<file path="config.mk">
export PLATFORM = ihp-sg13g2
export DESIGN_NAME = cmd_responder
export DESIGN_NICKNAME = d
export VERILOG_FILES = /design/src/rtl/cmd_pkg.sv /design/src/rtl/cmd_sat_cnt.sv /design/src/rtl/cmd_responder.sv
export SDC_FILE = /design/constraint.sdc
export NUM_CORES = 1
export LEC_CHECK = 0
export BUFFER_PORTS_ARGS = -buffer_cell sg13g2_buf_4
export CAP_MARGIN = 5
export CORE_MARGIN = 24
export CORE_UTILIZATION = 30
export DETAILED_ROUTE_END_ITERATION = 12
export SYNTH_ARGS = -nofsm -noshare
export SYNTH_HDL_FRONTEND = slang
export SYNTH_HIERARCHICAL = 1
export SYNTH_SLANG_ARGS = --single-unit
</file>
<file path="constraint.sdc">
create_clock -name clk -period 1.1 [get_ports clk]
set_input_delay 0.22 -clock clk [delete_from_list [all_inputs] [get_ports clk]]
set_output_delay 0.22 -clock clk [all_outputs]
set_load 0.005 [all_outputs]
</file>
<file path="src/rtl/cmd_pkg.sv">
// cmd_pkg: command bus codes and responder state encoding shared by generator and responder
package cmd_pkg;
  localparam logic [2:0] IDLE_C = 3'b111;
  localparam logic [2:0] PH1_C  = 3'b011;
  localparam logic [2:0] WR2_C  = 3'b101;
  localparam logic [2:0] RD2_C  = 3'b110;
  typedef enum logic [1:0] {IDLE, PH1, PH2W, PH2R} state_t;
endpackage

</file>
<file path="src/rtl/cmd_sat_cnt.sv">
// cmd_sat_cnt: saturating up counter with increment enable and async active-high clear
module cmd_sat_cnt #(
  parameter int W = 8
) (
  input  logic         clk,
  input  logic         rst,
  input  logic         inc,
  output logic [W-1:0] cnt
);
  always_ff @(posedge clk or posedge rst)
    if (rst) cnt <= '0;
    else if (inc && cnt != '1) cnt <= cnt + 1'b1;
endmodule

</file>
<file path="src/rtl/cmd_responder.sv">
// cmd_responder: decodes command bus into write/read strobes, flags violations, counts transactions
// CMD_ERR_CNT_EN adds a saturating err_cnt port.
module cmd_responder
  import cmd_pkg::*;
#(
  parameter int CNT_W = 8
) (
  input  logic             clk,
  input  logic             rst,
  input  logic [2:0]       cmd,
  output logic             wr_stb,
  output logic             rd_stb,
  output logic             err,
  output logic             busy,
  output logic [CNT_W-1:0] wr_cnt,
  output logic [CNT_W-1:0] rd_cnt
`ifdef CMD_ERR_CNT_EN
  ,output logic [CNT_W-1:0] err_cnt
`endif
);
  state_t state, nxt;
  logic wr_n, rd_n, err_n;
  always_comb begin
    nxt   = state;
    wr_n  = 1'b0;
    rd_n  = 1'b0;
    err_n = 1'b0;
    case (state)
      IDLE: begin
        nxt   = cmd == PH1_C ? PH1 : IDLE;
        err_n = cmd != PH1_C && cmd != IDLE_C;
      end
      PH1: begin
        wr_n  = cmd == WR2_C;
        rd_n  = cmd == RD2_C;
        err_n = !wr_n && !rd_n;
        nxt   = wr_n ? PH2W : rd_n ? PH2R : cmd == PH1_C ? PH1 : IDLE;
      end
      default: begin
        nxt   = cmd == PH1_C ? PH1 : IDLE;
        err_n = cmd != PH1_C && cmd != IDLE_C;
      end
    endcase
  end
  always_ff @(posedge clk or posedge rst)
    if (rst) begin
      state  <= IDLE;
      wr_stb <= 1'b0;
      rd_stb <= 1'b0;
      err    <= 1'b0;
      wr_cnt <= '0;
      rd_cnt <= '0;
    end else begin
      state  <= nxt;
      wr_stb <= wr_n;
      rd_stb <= rd_n;
      err    <= err_n;
      wr_cnt <= wr_cnt + CNT_W'(wr_n);
      rd_cnt <= rd_cnt + CNT_W'(rd_n);
    end
  assign busy = state != IDLE;
`ifdef CMD_ERR_CNT_EN
  cmd_sat_cnt #(.W(CNT_W)) u_err_cnt (.clk(clk), .rst(rst), .inc(err_n), .cnt(err_cnt));
`endif
endmodule

</file>
[Word level (Yosys, flattened, before mapping)]
Cells that the tools add are included.
Cells by class
  $add $sub $neg: 2
  equal/unequal tests: 6
  multiplexer cells: 7
  reductions and logical operators: 5
Operators with widths (number)
  $add 8x1->8: 2
  $eq 3x3->1 const B: 2
  $mux 2: 3
  $mux 1: 4
  $eq 3x2->1 const B: 1
  $ne 3x2->1 const B: 1
  $ne 3x3->1 const B: 1
  $eq 2x1->1 const B: 1
  $logic_and 1x1->1: 2
  $logic_not 1->1: 2
  $reduce_bool 2->1: 1
Storage, ports and cells
  flip-flop bits (word level): 21
  input port bits: 5
  output and inout bits: 20
  logic and storage cells: 26

[Longest topological paths before layout]
Gate-level depths: netlist (run 1).
  depth after elaboration: 5
  depth in mapped cells: 5

[Worst setup path before layout (run 1)]
No wires, ideal clock.
  kind: in2reg
  start: in cmd[2]
  end: reg wr_cnt[7]
  library setup time: 122 ps
  arrival: 856 ps
  setup slack: 122 ps
  stages on the path: 4
  path buffers: 0
  cell sequence: nand3b_1 > nor3_2 > nand4_1 > xnor2_1
On the way
  longest elaborated chain between the ends: 3
Ends and longest elaborated chain
  start, declared: line cmd_responder.sv:10  | input logic [2:0] cmd,
  $eq 3x3->1: line cmd_responder.sv:34  | wr_n = cmd == WR2_C;
  $mux 1: line cmd_responder.sv:28  | case (state)
  $add 8x1->8: line cmd_responder.sv:58  | wr_cnt <= wr_cnt + CNT_W'(wr_n);
  end signal, assigned: line cmd_responder.sv:58
  end, declared: line cmd_responder.sv:15  | output logic [CNT_W-1:0] wr_cnt,
Every way passes these cells.

[Worst setup path after layout (run 1)]
  start: reg state[0]
  end: reg rd_cnt[7]
On the way
  longest elaborated chain between the ends: 3
Ends and longest elaborated chain
  start, declared: line cmd_responder.sv:21  | state_t state, nxt;
  start signal, assigned: line cmd_responder.sv:54  | state <= nxt;
  $eq 2x1->1: line cmd_responder.sv:28
  $mux 1: line cmd_responder.sv:28
  $add 8x1->8: line cmd_responder.sv:59  | rd_cnt <= rd_cnt + CNT_W'(rd_n);
  end signal, assigned: line cmd_responder.sv:59
  end, declared: line cmd_responder.sv:16  | output logic [CNT_W-1:0] rd_cnt
Every way passes these cells.

==> results of run 1 <==
-- per-layer routing --
| metal | up-vias | GRT usage, % | wire length [um] |
|---|---|---|---|
| Metal5 | - | 0 | 0 |
| Metal4 | 0 | 0 | 0 |
| Metal3 | 0 | 4.870 | 1220 |
| Metal2 | 236 | 6.504 | 1405 |
| Metal1 | 310 | - | - |
-- worst register-to-register path, delay by kind of cell, from the launching register on --
family                 cells  stage delay [ps]
XOR/XNOR                   1              100
buffers and inverters      1              120
flip-flops                 1              200
AND/OR/NAND/NOR            3              440
-- cell type report --
| type | instances | area share, % |
|---|---|---|
| timing repair buffer | 28 | 18.84 |
| sequential | 21 | 50.62 |
| inverter | 3 | 1.071 |
| clock buffer | 5 | 3.571 |
| clock inverter | 3 | 0.8036 |
| multi-input combinational | 45 | 25.09 |
-- layout by cell type (no fill, tap or decap), drive strengths merged --
cell type,instances
a21oi,2
nand2,8
and2,1
buf,33
nor4,1
xnor2,11
and3,1
or2,2
nor3,2
o21ai,1
nand2b,2
nand3,5
nor2,2
dfrbpq,21
inv,6
nand3b,1
xor2,5
nand4,1
-- flip-flops by register name (all words and copies together), names as in the netlist --
register / cells
err: 1
state: 2
wr_cnt: 8
rd_cnt: 8
rd_stb: 1
wr_stb: 1
-- cell families after synthesis --
group / synth area share [%]
simple gates: 16.05
compound gates: 1.744
flops: 65.93
buf+inv: 1.395
xor+xnor: 14.88
-- per-stage QoR --
| step | utilization, % | area, um2 | worst slack (ps) | hold WS (ps) | total power [W] |
|---|---|---|---|---|---|
| 6_report | 41.48 | 2032 | 131.4 | 201.2 | 0.001674 |
| 5_1_grt | 41.48 | 2032 | 32.49 | 203.9 | 0.001740 |
| 4_1_cts | 41.48 | 2032 | 125.5 | 199.4 | 0.001687 |
| 3_5_place_dp | 39.67 | 1943 | 38.67 | 275.5 | 0.001347 |
| 3_3_place_gp | 39.67 | 1943 | 40.33 | 272.3 | 0.001342 |
| 2_1_floorplan | - | 1560 | 122.0 | 268.0 | 0.001227 |
-- worst min path at each step --
stage                        startpoint  slack, ps  cells past startpoint                  end
finish                           cmd[2]        200                      2   state[0]$_DFF_PP0_
global route                     cmd[2]        200                      2   state[0]$_DFF_PP0_
CTS                              cmd[2]        200                      2   state[0]$_DFF_PP0_
detailed placement  rd_cnt[7]$_DFF_PP0_        280                      1  rd_cnt[7]$_DFF_PP0_
global placement    wr_cnt[7]$_DFF_PP0_        270                      1  wr_cnt[7]$_DFF_PP0_
floorplan           rd_cnt[7]$_DFF_PP0_        270                      1  rd_cnt[7]$_DFF_PP0_
-- power by group --
| part | internal (W) | switching, W |
|---|---|---|
| clock network | 0.000175 | 0.000169 |
| registers | 0.00113 | 0.0000553 |
| logic | 0.000101 | 0.0000458 |
==> metrics.yaml, run 1 <==
status: "completed"
clock_sinks: 21
taps: 0
crit_type: "flip-flop to flip-flop"
wl_per_cell_um: 25.00
cts-buffers-inserted: 5
min_period_ps: 968.6
grt-ovfl-total: 0
crit_cells: 5
first_global_vias: 639
clk_pin_slew_ps: 40
portBuffers: 24
die-area_mm2: 0.01443
fin_tns_setup_ps: 0
r2r_end: "rd_cnt[7]$_DFF_PP0_"
hold_violations: 0
cp_max_fo: 6
drt-initial-drc-count: 18
fmax_mhz: 1032
clock_latency_ps: 190
crit_slowest_cell: "nor4_2"
first_pass_iters: 3
critPathMaxStageDelay_ps: 210
ant_nets: 0
synth-warning-count: 3
rows: 18
critPathTopFamily: "simple AND/OR/NAND/NOR gates"
synth.net_count: 74
n_fill_cell: 304
peakVddDrop_mv: 23.92
cp.arrival_ps: 1040
core_mm2: 0.004899
h-tree-depth: 2
hold_class: "input port to flip-flop"
yosys_most_used_dff: "dfrbpq_1"
syn_to_final_growth_pct: 30.23
tightest_slew_ps: 193.1
max-cap-violations: 0
viasPerCell: 5.200
io-pin-count: 25
r2r-start: "state[0]$_DFF_PP0_"
drive_above_1_share_pct: 35.24
vias: 546
worstSetupStartpointType: "flip-flop"
multi_input_comb_area_um2: 509.8
drv_fanout: 0
finalSetupViolCount: 0
synth_top_area_share_pct: 65.93
finalWeightedCongestion: 0.5238
p_per_area_mw_per_mm2: 823.8
clockRootBuffer: "buf_4"
syn_inst: 69
worstSetupEndpoint: "rd_cnt[7]$_DFF_PP0_"
yosysTopAreaCell: "dfrbpq_1"
start_util_pct: 31.85
clockBufferDepth: 2
netlist_area_mm2: 0.001560
drt_wl_total_mm: 2.625
slew-limit-headroom_pct: 92.30
endpoint_kind: "flip-flop"
rsz0062_at_grt: "false"
seq_area_frac_synth_pct: 65.93
ctsHoldBuffers: 0
drc: 0
slew_viol_final: 0
synth_most_common_cell: "dfrbpq_1"
ys_ff_latch: 21
postCtsSetupRepairBufs: 0
antenna_found_initial: 0
hpwl_mm: 2.135
num_antenna_cells: 0
min_period_over_period_pct: 88.05
reg2reg_depth: 5
synthTopCellsByArea: "dfrbpq_1 66%, xnor2_1 10%, xor2_1 4.7%"
cts_tree: "done"
r2r_slack_ps: 130
avgSynthCellArea_um2: 22.61
finalNetCount: 109
crit_chain: "nand3b_1, buf_2, nor4_2, nand3_1, xnor2_1"
fp.dieW_um: 120.1
crit_start: "state[0]$_DFF_PP0_"
yosysUniqueCellTypes: 19
ys_top_cells_by_count: "21 x dfrbpq_1, 11 x xnor2_1, 8 x nand2_1"
path_buf_inv: 1
layout.cells.non_filler: 105
p_leak_nw: 190.8
grt_usage_pct: 2.804
post_cts_resized: 0
ff_latch_area_mm2: 0.001029
die_h_um: 120.1
required_ps: 1180
fin_skew_ps: 4.845
dp.cells: 97
grt_pass1_wl_mm: 4.104
grt_max_degree: 9
Power figures use the tool's default switching activity.
==> run 2, diff against run 1 <==
--- a/config.mk
+++ b/config.mk
@@ -7,9 +7,9 @@
 export LEC_CHECK = 0
 export BUFFER_PORTS_ARGS = -buffer_cell sg13g2_buf_4
 export CAP_MARGIN = 5
-export CORE_MARGIN = 24
-export CORE_UTILIZATION = 30
+export CORE_AREA = 24 24 87 90
 export DETAILED_ROUTE_END_ITERATION = 12
+export DIE_AREA = 0 0 111 114
 export SYNTH_ARGS = -nofsm -noshare
 export SYNTH_HDL_FRONTEND = slang
 export SYNTH_HIERARCHICAL = 1
==> run 2 against run 1 <==
  * Utilization up 12 points
  * Setup slack worse by 9.1 ps
  * Combinational power about the same
==> metrics.yaml, run 2 (synthesis gave the netlist of run 1 again) <==
first_global_vias: 595  # was 639
drt_wl_total_mm: 2.649  # was 2.625 mm
slew_viol_final: 0  # unchanged
postCtsSetupRepairBufs: 0  # unchanged
drive_above_1_share_pct: 34.91  # was 35.24%
first_pass_iters: 4  # was 3
die_h_um: 114  # was 120.1 um
hold_class: "input port to flip-flop"  # unchanged
finalSetupViolCount: 0  # unchanged
critPathMaxStageDelay_ps: 210  # about the same
path_buf_inv: 1  # unchanged
syn_to_final_growth_pct: 29.65  # was 30.23%
h-tree-depth: 2  # unchanged
n_fill_cell: 219  # was 304
cts-buffers-inserted: 5  # unchanged
drt-initial-drc-count: 59  # was 18
slew-limit-headroom_pct: 92.20  # was 92.30%
required_ps: 1190  # was 1180 ps
finalWeightedCongestion: 0.5166  # was 0.5238
hold_violations: 0  # unchanged
finalNetCount: 110  # was 109
multi_input_comb_area_um2: 509.8  # unchanged
max-cap-violations: 0  # unchanged
final_util_pct: 53.20  # was 41.48%
fin_skew_ps: 7.580  # was 4.845 ps
clockBufferDepth: 2  # unchanged
p_total_w: 0.001589  # was 0.001674 W
crit_slowest_cell: "nor4_2"  # unchanged
fin_tns_setup_ps: 0  # unchanged
p_per_area_mw_per_mm2: 785.4  # was 823.8 mW/mm2
post_cts_resized: 0  # unchanged
fmax_mhz: 1023  # was 1032 MHz
clock_sinks: 21  # unchanged
clock_latency_ps: 200  # was 190 ps
clockRootBuffer: "buf_2"  # was buf_4
fp.dieW_um: 111  # was 120.1 um
tightest_slew_ps: 195.5  # was 193.1 ps
post_dp_cell_area_mm2: 0.001961  # was 0.001943 mm2
hold_start: "cmd[2]"  # unchanged
rsz0062_at_grt: "false"  # unchanged
io-pin-count: 25  # unchanged
largestRegisters: "rd_cnt: 8 flops, wr_cnt: 8 flops, state: 2 flops"  # unchanged
num_antenna_cells: 0  # unchanged
ff_latch_area_mm2: 0.001029  # unchanged
ant_nets: 0  # unchanged
grt_max_degree: 9  # unchanged
worstSetupStartpointType: "flip-flop"  # unchanged
start_util_pct: 41.03  # was 31.85%
cp_max_fo: 6  # unchanged
crit_start: "state[1]$_DFF_PP0_"  # was state[0]$_DFF_PP0_
grt_pass1_wl_mm: 4.255  # was 4.104 mm
viasPerCell: 5.311  # was 5.200
final_cell_mix: "26 x buf_4, 21 x dfrbpq_1, 11 x xnor2_1"  # was 29 x buf_4, 21 x dfrbpq_1, 11 x xnor2_1
status: "completed"  # unchanged
min_period_ps: 977.7  # was 968.6 ps
vias: 563  # was 546
p_leak_nw: 122.0  # was 190.8 nW
r2r-start: "state[1]$_DFF_PP0_"  # was state[0]$_DFF_PP0_
drv_fanout: 0  # unchanged
endpoint_kind: "flip-flop"  # unchanged
wl_per_cell_um: 24.99  # was 25.00 um
critPathTopFamily: "simple AND/OR/NAND/NOR gates"  # unchanged
peakVddDrop_mv: 9.751  # was 23.92 mV
finalInstanceArea_mm2: 0.002023  # was 0.002032 mm2
crit_type: "flip-flop to flip-flop"  # unchanged
cts_tree: "done"  # unchanged
hpwl_mm: 2.165  # was 2.135 mm
min_period_over_period_pct: 88.88  # was 88.05%
antenna_found_initial: 0  # unchanged
drc: 0  # unchanged
portBuffers: 24  # unchanged
final_common_cell: "buf_4"  # unchanged
core_mm2: 0.003803  # was 0.004899 mm2
taps: 0  # unchanged
fin_ws_ps: 122.3  # was 131.4 ps
crit_chain: "nand3b_1, buf_2, nor4_2, nand3_1, xnor2_1"  # unchanged
rows: 16  # was 18
grt_usage_pct: 3.295  # was 2.804%
place_ws_ps: 38.06  # was 38.67 ps
clk_pin_slew_ps: 70  # was 40 ps
grt-ovfl-total: 0  # unchanged
die-area_mm2: 0.01265  # was 0.01443 mm2
cp.arrival_ps: 1060  # was 1040 ps
ctsHoldBuffers: 0  # unchanged
==> run 2: changes by cell type in the layout (fill, tap and decap cells not counted) <==
cell	change
buf_1	+1
buf_4	-3
buf_2	+3
==> run 2: layout make-up <==
| class | count | share of cell area [%] |
|---|---|---|
| multi-input combinational | 45 | 25.20 |
| clock buffer | 5 | 2.242 |
| inverter | 3 | 1.076 |
| clock inverter | 3 | 0.8072 |
| timing repair buffer | 29 | 19.82 |
| sequential | 21 | 50.85 |
==> run 2: worst paths after layout <==
check                                 endpoint  slack [ps]  cells past startpoint
max reg2reg                rd_cnt[7]$_DFF_PP0_         120                      5
max                        rd_cnt[7]$_DFF_PP0_         120                      5
min reg2reg                rd_cnt[7]$_DFF_PP0_         290                      1
min in group asynchronous  wr_cnt[7]$_DFF_PP0_         380                      2
max in group asynchronous  wr_cnt[0]$_DFF_PP0_         550                      3
min                         state[0]$_DFF_PP0_         190                      2
==> run 2: per-layer routing <==
layer,global-route usage [%],routed length [um],up-vias
Metal1,-,-,314
Metal2,9.179,1563,247
Metal3,4.632,1081,2
Metal4,0,5,0
Metal5,0,0,-
==> run 2: worst register-to-register path: cells and delay by family (launching register included) <==
kind | cells | stage delay, ps
AND/OR/NAND/NOR | 3 | 450
flip-flops | 1 | 200
buffers and inverters | 1 | 120
XOR/XNOR | 1 | 100
==> run 2: power by group <==
| part | total (W) | switching (W) | internal (W) |
|---|---|---|---|
| Sequential | 0.00118 | 0.0000552 | 0.00112 |
| Clock | 0.000263 | 0.000164 | 0.0000990 |
| Combinational | 0.000149 | 0.0000470 | 0.000102 |
| Total | 0.00159 | 0.000266 | 0.00132 |
==> run 2: stage by stage <==
stage / hold WS [ps] / cells
after floorplan: 268.0 / 69
after global placement: 277.9 / 98
after detailed placement: 277.6 / 98
after CTS: 192.5 / 106
after global routing: 175.7 / 106
final: 193.9 / 106
==> run 3, diff against run 2 <==
--- a/config.mk
+++ b/config.mk
@@ -6,11 +6,11 @@
 export NUM_CORES = 1
 export LEC_CHECK = 0
 export BUFFER_PORTS_ARGS = -buffer_cell sg13g2_buf_4
-export CAP_MARGIN = 5
+export CAP_MARGIN = 20
 export CORE_AREA = 24 24 87 90
 export DETAILED_ROUTE_END_ITERATION = 12
 export DIE_AREA = 0 0 111 114
+export SETUP_SLACK_MARGIN = 0.1
 export SYNTH_ARGS = -nofsm -noshare
 export SYNTH_HDL_FRONTEND = slang
-export SYNTH_HIERARCHICAL = 1
 export SYNTH_SLANG_ARGS = --single-unit
==> run 3 against run 2 <==
  * Highest routed layer unchanged
  * Final cell count rose by 1.9%
  * Setup slack improved by 23 ps
  * Non-clock buffer count rose by 2
  * Wire length rose by 1.5%
  * Sequential share of layout area fell by 0.32 points
  * Via count rose by 2.1%
==> metrics.yaml, run 3 <==
h-tree-depth: 2  # unchanged
drive_above_1_share_pct: 35.19  # was 34.91%
clockBufferDepth: 2  # unchanged
viasPerCell: 5.324  # was 5.311
path_buf_inv: 2  # was 1
hold_class: "input port to flip-flop"  # unchanged
wl_per_cell_um: 24.91  # was 24.99 um
synth.net_count: 74  # unchanged
dr.max_layer_used: "Metal4"  # unchanged
clock_latency_ps: 200  # about the same
antenna_found_initial: 0  # unchanged
p_total_w: 0.001589  # about the same
grt-ovfl-total: 0  # unchanged
cp.arrival_ps: 1030  # was 1060 ps
metal2_length_mm: 1.589  # was 1.563 mm
clockRootBuffer: "buf_2"  # unchanged
finalWeightedCongestion: 0.5166  # unchanged
metal3WireLength_mm: 1.095  # was 1.081 mm
hold_violations: 0  # unchanged
finalNetCount: 112  # was 110
p_leak_nw: 120.7  # was 122.0 nW
endpoint_kind: "flip-flop"  # unchanged
die-area_mm2: 0.01265  # unchanged
peakVddDrop_mv: 9.743  # was 9.751 mV
syn_to_final_growth_pct: 30.70  # was 29.65%
num_antenna_cells: 0  # unchanged
crit_cells: 6  # was 5
avgSynthCellArea_um2: 22.61  # unchanged
worstSetupEndpoint: "rd_cnt[2]$_DFF_PP0_"  # was rd_cnt[7]$_DFF_PP0_
crit_slowest_cell: "dfrbpq_2"  # was nor4_2
rows: 16  # unchanged
start_util_pct: 41.03  # unchanged
cts-buffers-inserted: 5  # unchanged
clk_pin_slew_ps: 70  # about the same
crit_type: "flip-flop to flip-flop"  # unchanged
dp.cells: 98  # unchanged
grt_pass1_wl_mm: 4.255  # unchanged
die_h_um: 114  # unchanged
grt_max_degree: 9  # unchanged
io-pin-count: 25  # unchanged
ant_nets: 0  # unchanged
max-cap-violations: 0  # unchanged
vias: 575  # was 563
r2r_slack_ps: 150  # was 120 ps
crit_chain: "nand3b_1, buf_2, or2_2, inv_4, and3_1, xor2_1"  # was nand3b_1, buf_2, nor4_2, nand3_1, xnor2_1
final_common_cell: "buf_4"  # unchanged
ys_top_cells_by_count: "21 x dfrbpq_1, 11 x xnor2_1, 8 x nand2_1"  # unchanged
reg2reg_depth: 6  # was 5
synth-warning-count: 1  # was 3
min_period_ps: 954.7  # was 977.7 ps
yosysTopAreaCell: "dfrbpq_1"  # unchanged
required_ps: 1170  # was 1190 ps
first_global_vias: 595  # unchanged
min_period_over_period_pct: 86.79  # was 88.88%
fin_tns_setup_ps: 0  # unchanged
layout.cells.non_filler: 108  # was 106
ys_ff_latch: 21  # unchanged
grt_usage_pct: 3.295  # unchanged
yosys_most_used_dff: "dfrbpq_1"  # unchanged
drv_fanout: 0  # unchanged
netlist_area_mm2: 0.001560  # unchanged
n_fill_cell: 221  # was 219
crit_start: "state[1]$_DFF_PP0_"  # unchanged
first_pass_iters: 4  # unchanged
fin_skew_ps: 6.106  # was 7.580 ps
drt-initial-drc-count: 53  # was 59
status: "completed"  # unchanged
synth_most_common_cell: "dfrbpq_1"  # unchanged
hpwl_mm: 2.165  # unchanged
synthTopCellsByArea: "dfrbpq_1 66%, xnor2_1 10%, xor2_1 4.7%"  # unchanged
core_mm2: 0.003803  # unchanged
slew-limit-headroom_pct: 91.96  # was 92.20%
cts_tree: "done"  # unchanged
ctsHoldBuffers: 0  # unchanged
clock_sinks: 21  # unchanged
worstSetupStartpointType: "flip-flop"  # unchanged
slew_viol_final: 0  # unchanged
fmax_mhz: 1047  # was 1023 MHz
p_per_area_mw_per_mm2: 779.3  # was 785.4 mW/mm2
cp_max_fo: 6  # unchanged
tightest_slew_ps: 201.5  # was 195.5 ps
r2r_end: "rd_cnt[2]$_DFF_PP0_"  # was rd_cnt[7]$_DFF_PP0_
finalSetupViolCount: 0  # unchanged
largestRegisters: "rd_cnt: 8 flops, wr_cnt: 8 flops, state: 2 flops"  # unchanged
critPathMaxStageDelay_ps: 200  # was 210 ps
rsz0062_at_grt: "true"  # was false
drt_wl_total_mm: 2.690  # was 2.649 mm
portBuffers: 24  # unchanged
yosysUniqueCellTypes: 19  # unchanged
seq_area_frac_synth_pct: 65.93  # unchanged
wl_metal4_um: 5  # unchanged
syn_inst: 69  # unchanged
final_cell_mix: "26 x buf_4, 20 x dfrbpq_1, 11 x xnor2_1"  # was 26 x buf_4, 21 x dfrbpq_1, 11 x xnor2_1
critPathTopFamily: "simple AND/OR/NAND/NOR gates"  # unchanged
synth_top_area_share_pct: 65.93  # unchanged
fp.dieW_um: 111  # unchanged
r2r-start: "state[1]$_DFF_PP0_"  # unchanged
taps: 0  # unchanged
drc: 0  # unchanged
==> run 3: cell types whose count changed in the layout (fill, tap and decap cells not counted), sizes merged <==
| cell | change |
|---|---|
| buf | +2 |
==> run 3: per-layer routing <==
layer,global-route usage [%],vias up
Metal3,4.632,2
Metal1,-,319
Metal4,0,0
Metal5,0,-
Metal2,9.179,254
==> run 3: worst min path at each step <==
stage / slack [ps] / cells after the start / startpoint / end
after floorplan: 270 / 1 / rd_cnt[7]$_DFF_PP0_ / rd_cnt[7]$_DFF_PP0_
after CTS: 190 / 2 / cmd[2] / state[0]$_DFF_PP0_
after detailed placement: 280 / 1 / rd_cnt[7]$_DFF_PP0_ / rd_cnt[7]$_DFF_PP0_
after global placement: 280 / 1 / rd_cnt[7]$_DFF_PP0_ / rd_cnt[7]$_DFF_PP0_
after global routing: 180 / 2 / cmd[2] / state[0]$_DFF_PP0_
final: 190 / 2 / cmd[2] / state[0]$_DFF_PP0_
==> run 3: metrics by stage <==
| step | setup slack [ps] | util (%) | instance area (um2) | hold slack, ps |
|---|---|---|---|---|
| global route | 99.17 | 53.63 | 2039 | 175.6 |
| detailed placement | 38.06 | 51.57 | 1961 | 277.6 |
| finish | 145.3 | 53.63 | 2039 | 190.8 |
| floorplan | 122.0 | - | 1560 | 268.0 |
| global placement | 24.58 | 51.57 | 1961 | 277.9 |
| CTS | 112.6 | 53.20 | 2023 | 192.5 |
==> run 3: layout make-up <==
class / instances / area (um2) / share of cell area, %
clock inverters: 3 / 16.33 / 0.8007
multi-input cells: 45 / 509.8 / 25.00
clock buffers: 5 / 45.36 / 2.224
repair buffers: 31 / 415.5 / 20.37
inverters: 3 / 21.77 / 1.068
flip-flops and latches: 21 / 1031 / 50.53
==> run 3: repair_timing <==
action                                  CTS  global route
setup buffers                             0             2
endpoints found under the setup margin    0             5
gates resized for setup                   0             1
==> run 3: cells by family after synthesis <==
kind of cell	Yosys count	share of synthesized area (%)
simple gates	26	16.05
flops	21	65.93
xor+xnor	16	14.88
compound gates	3	1.744
buf+inv	3	1.395
==> run 3: power breakdown <==
| group | internal, W | switching (W) |
|---|---|---|
| clock | 0.0000990 | 0.000164 |
| sequential | 0.00112 | 0.0000551 |
| combinational | 0.000102 | 0.0000470 |
| total | 0.00132 | 0.000267 |
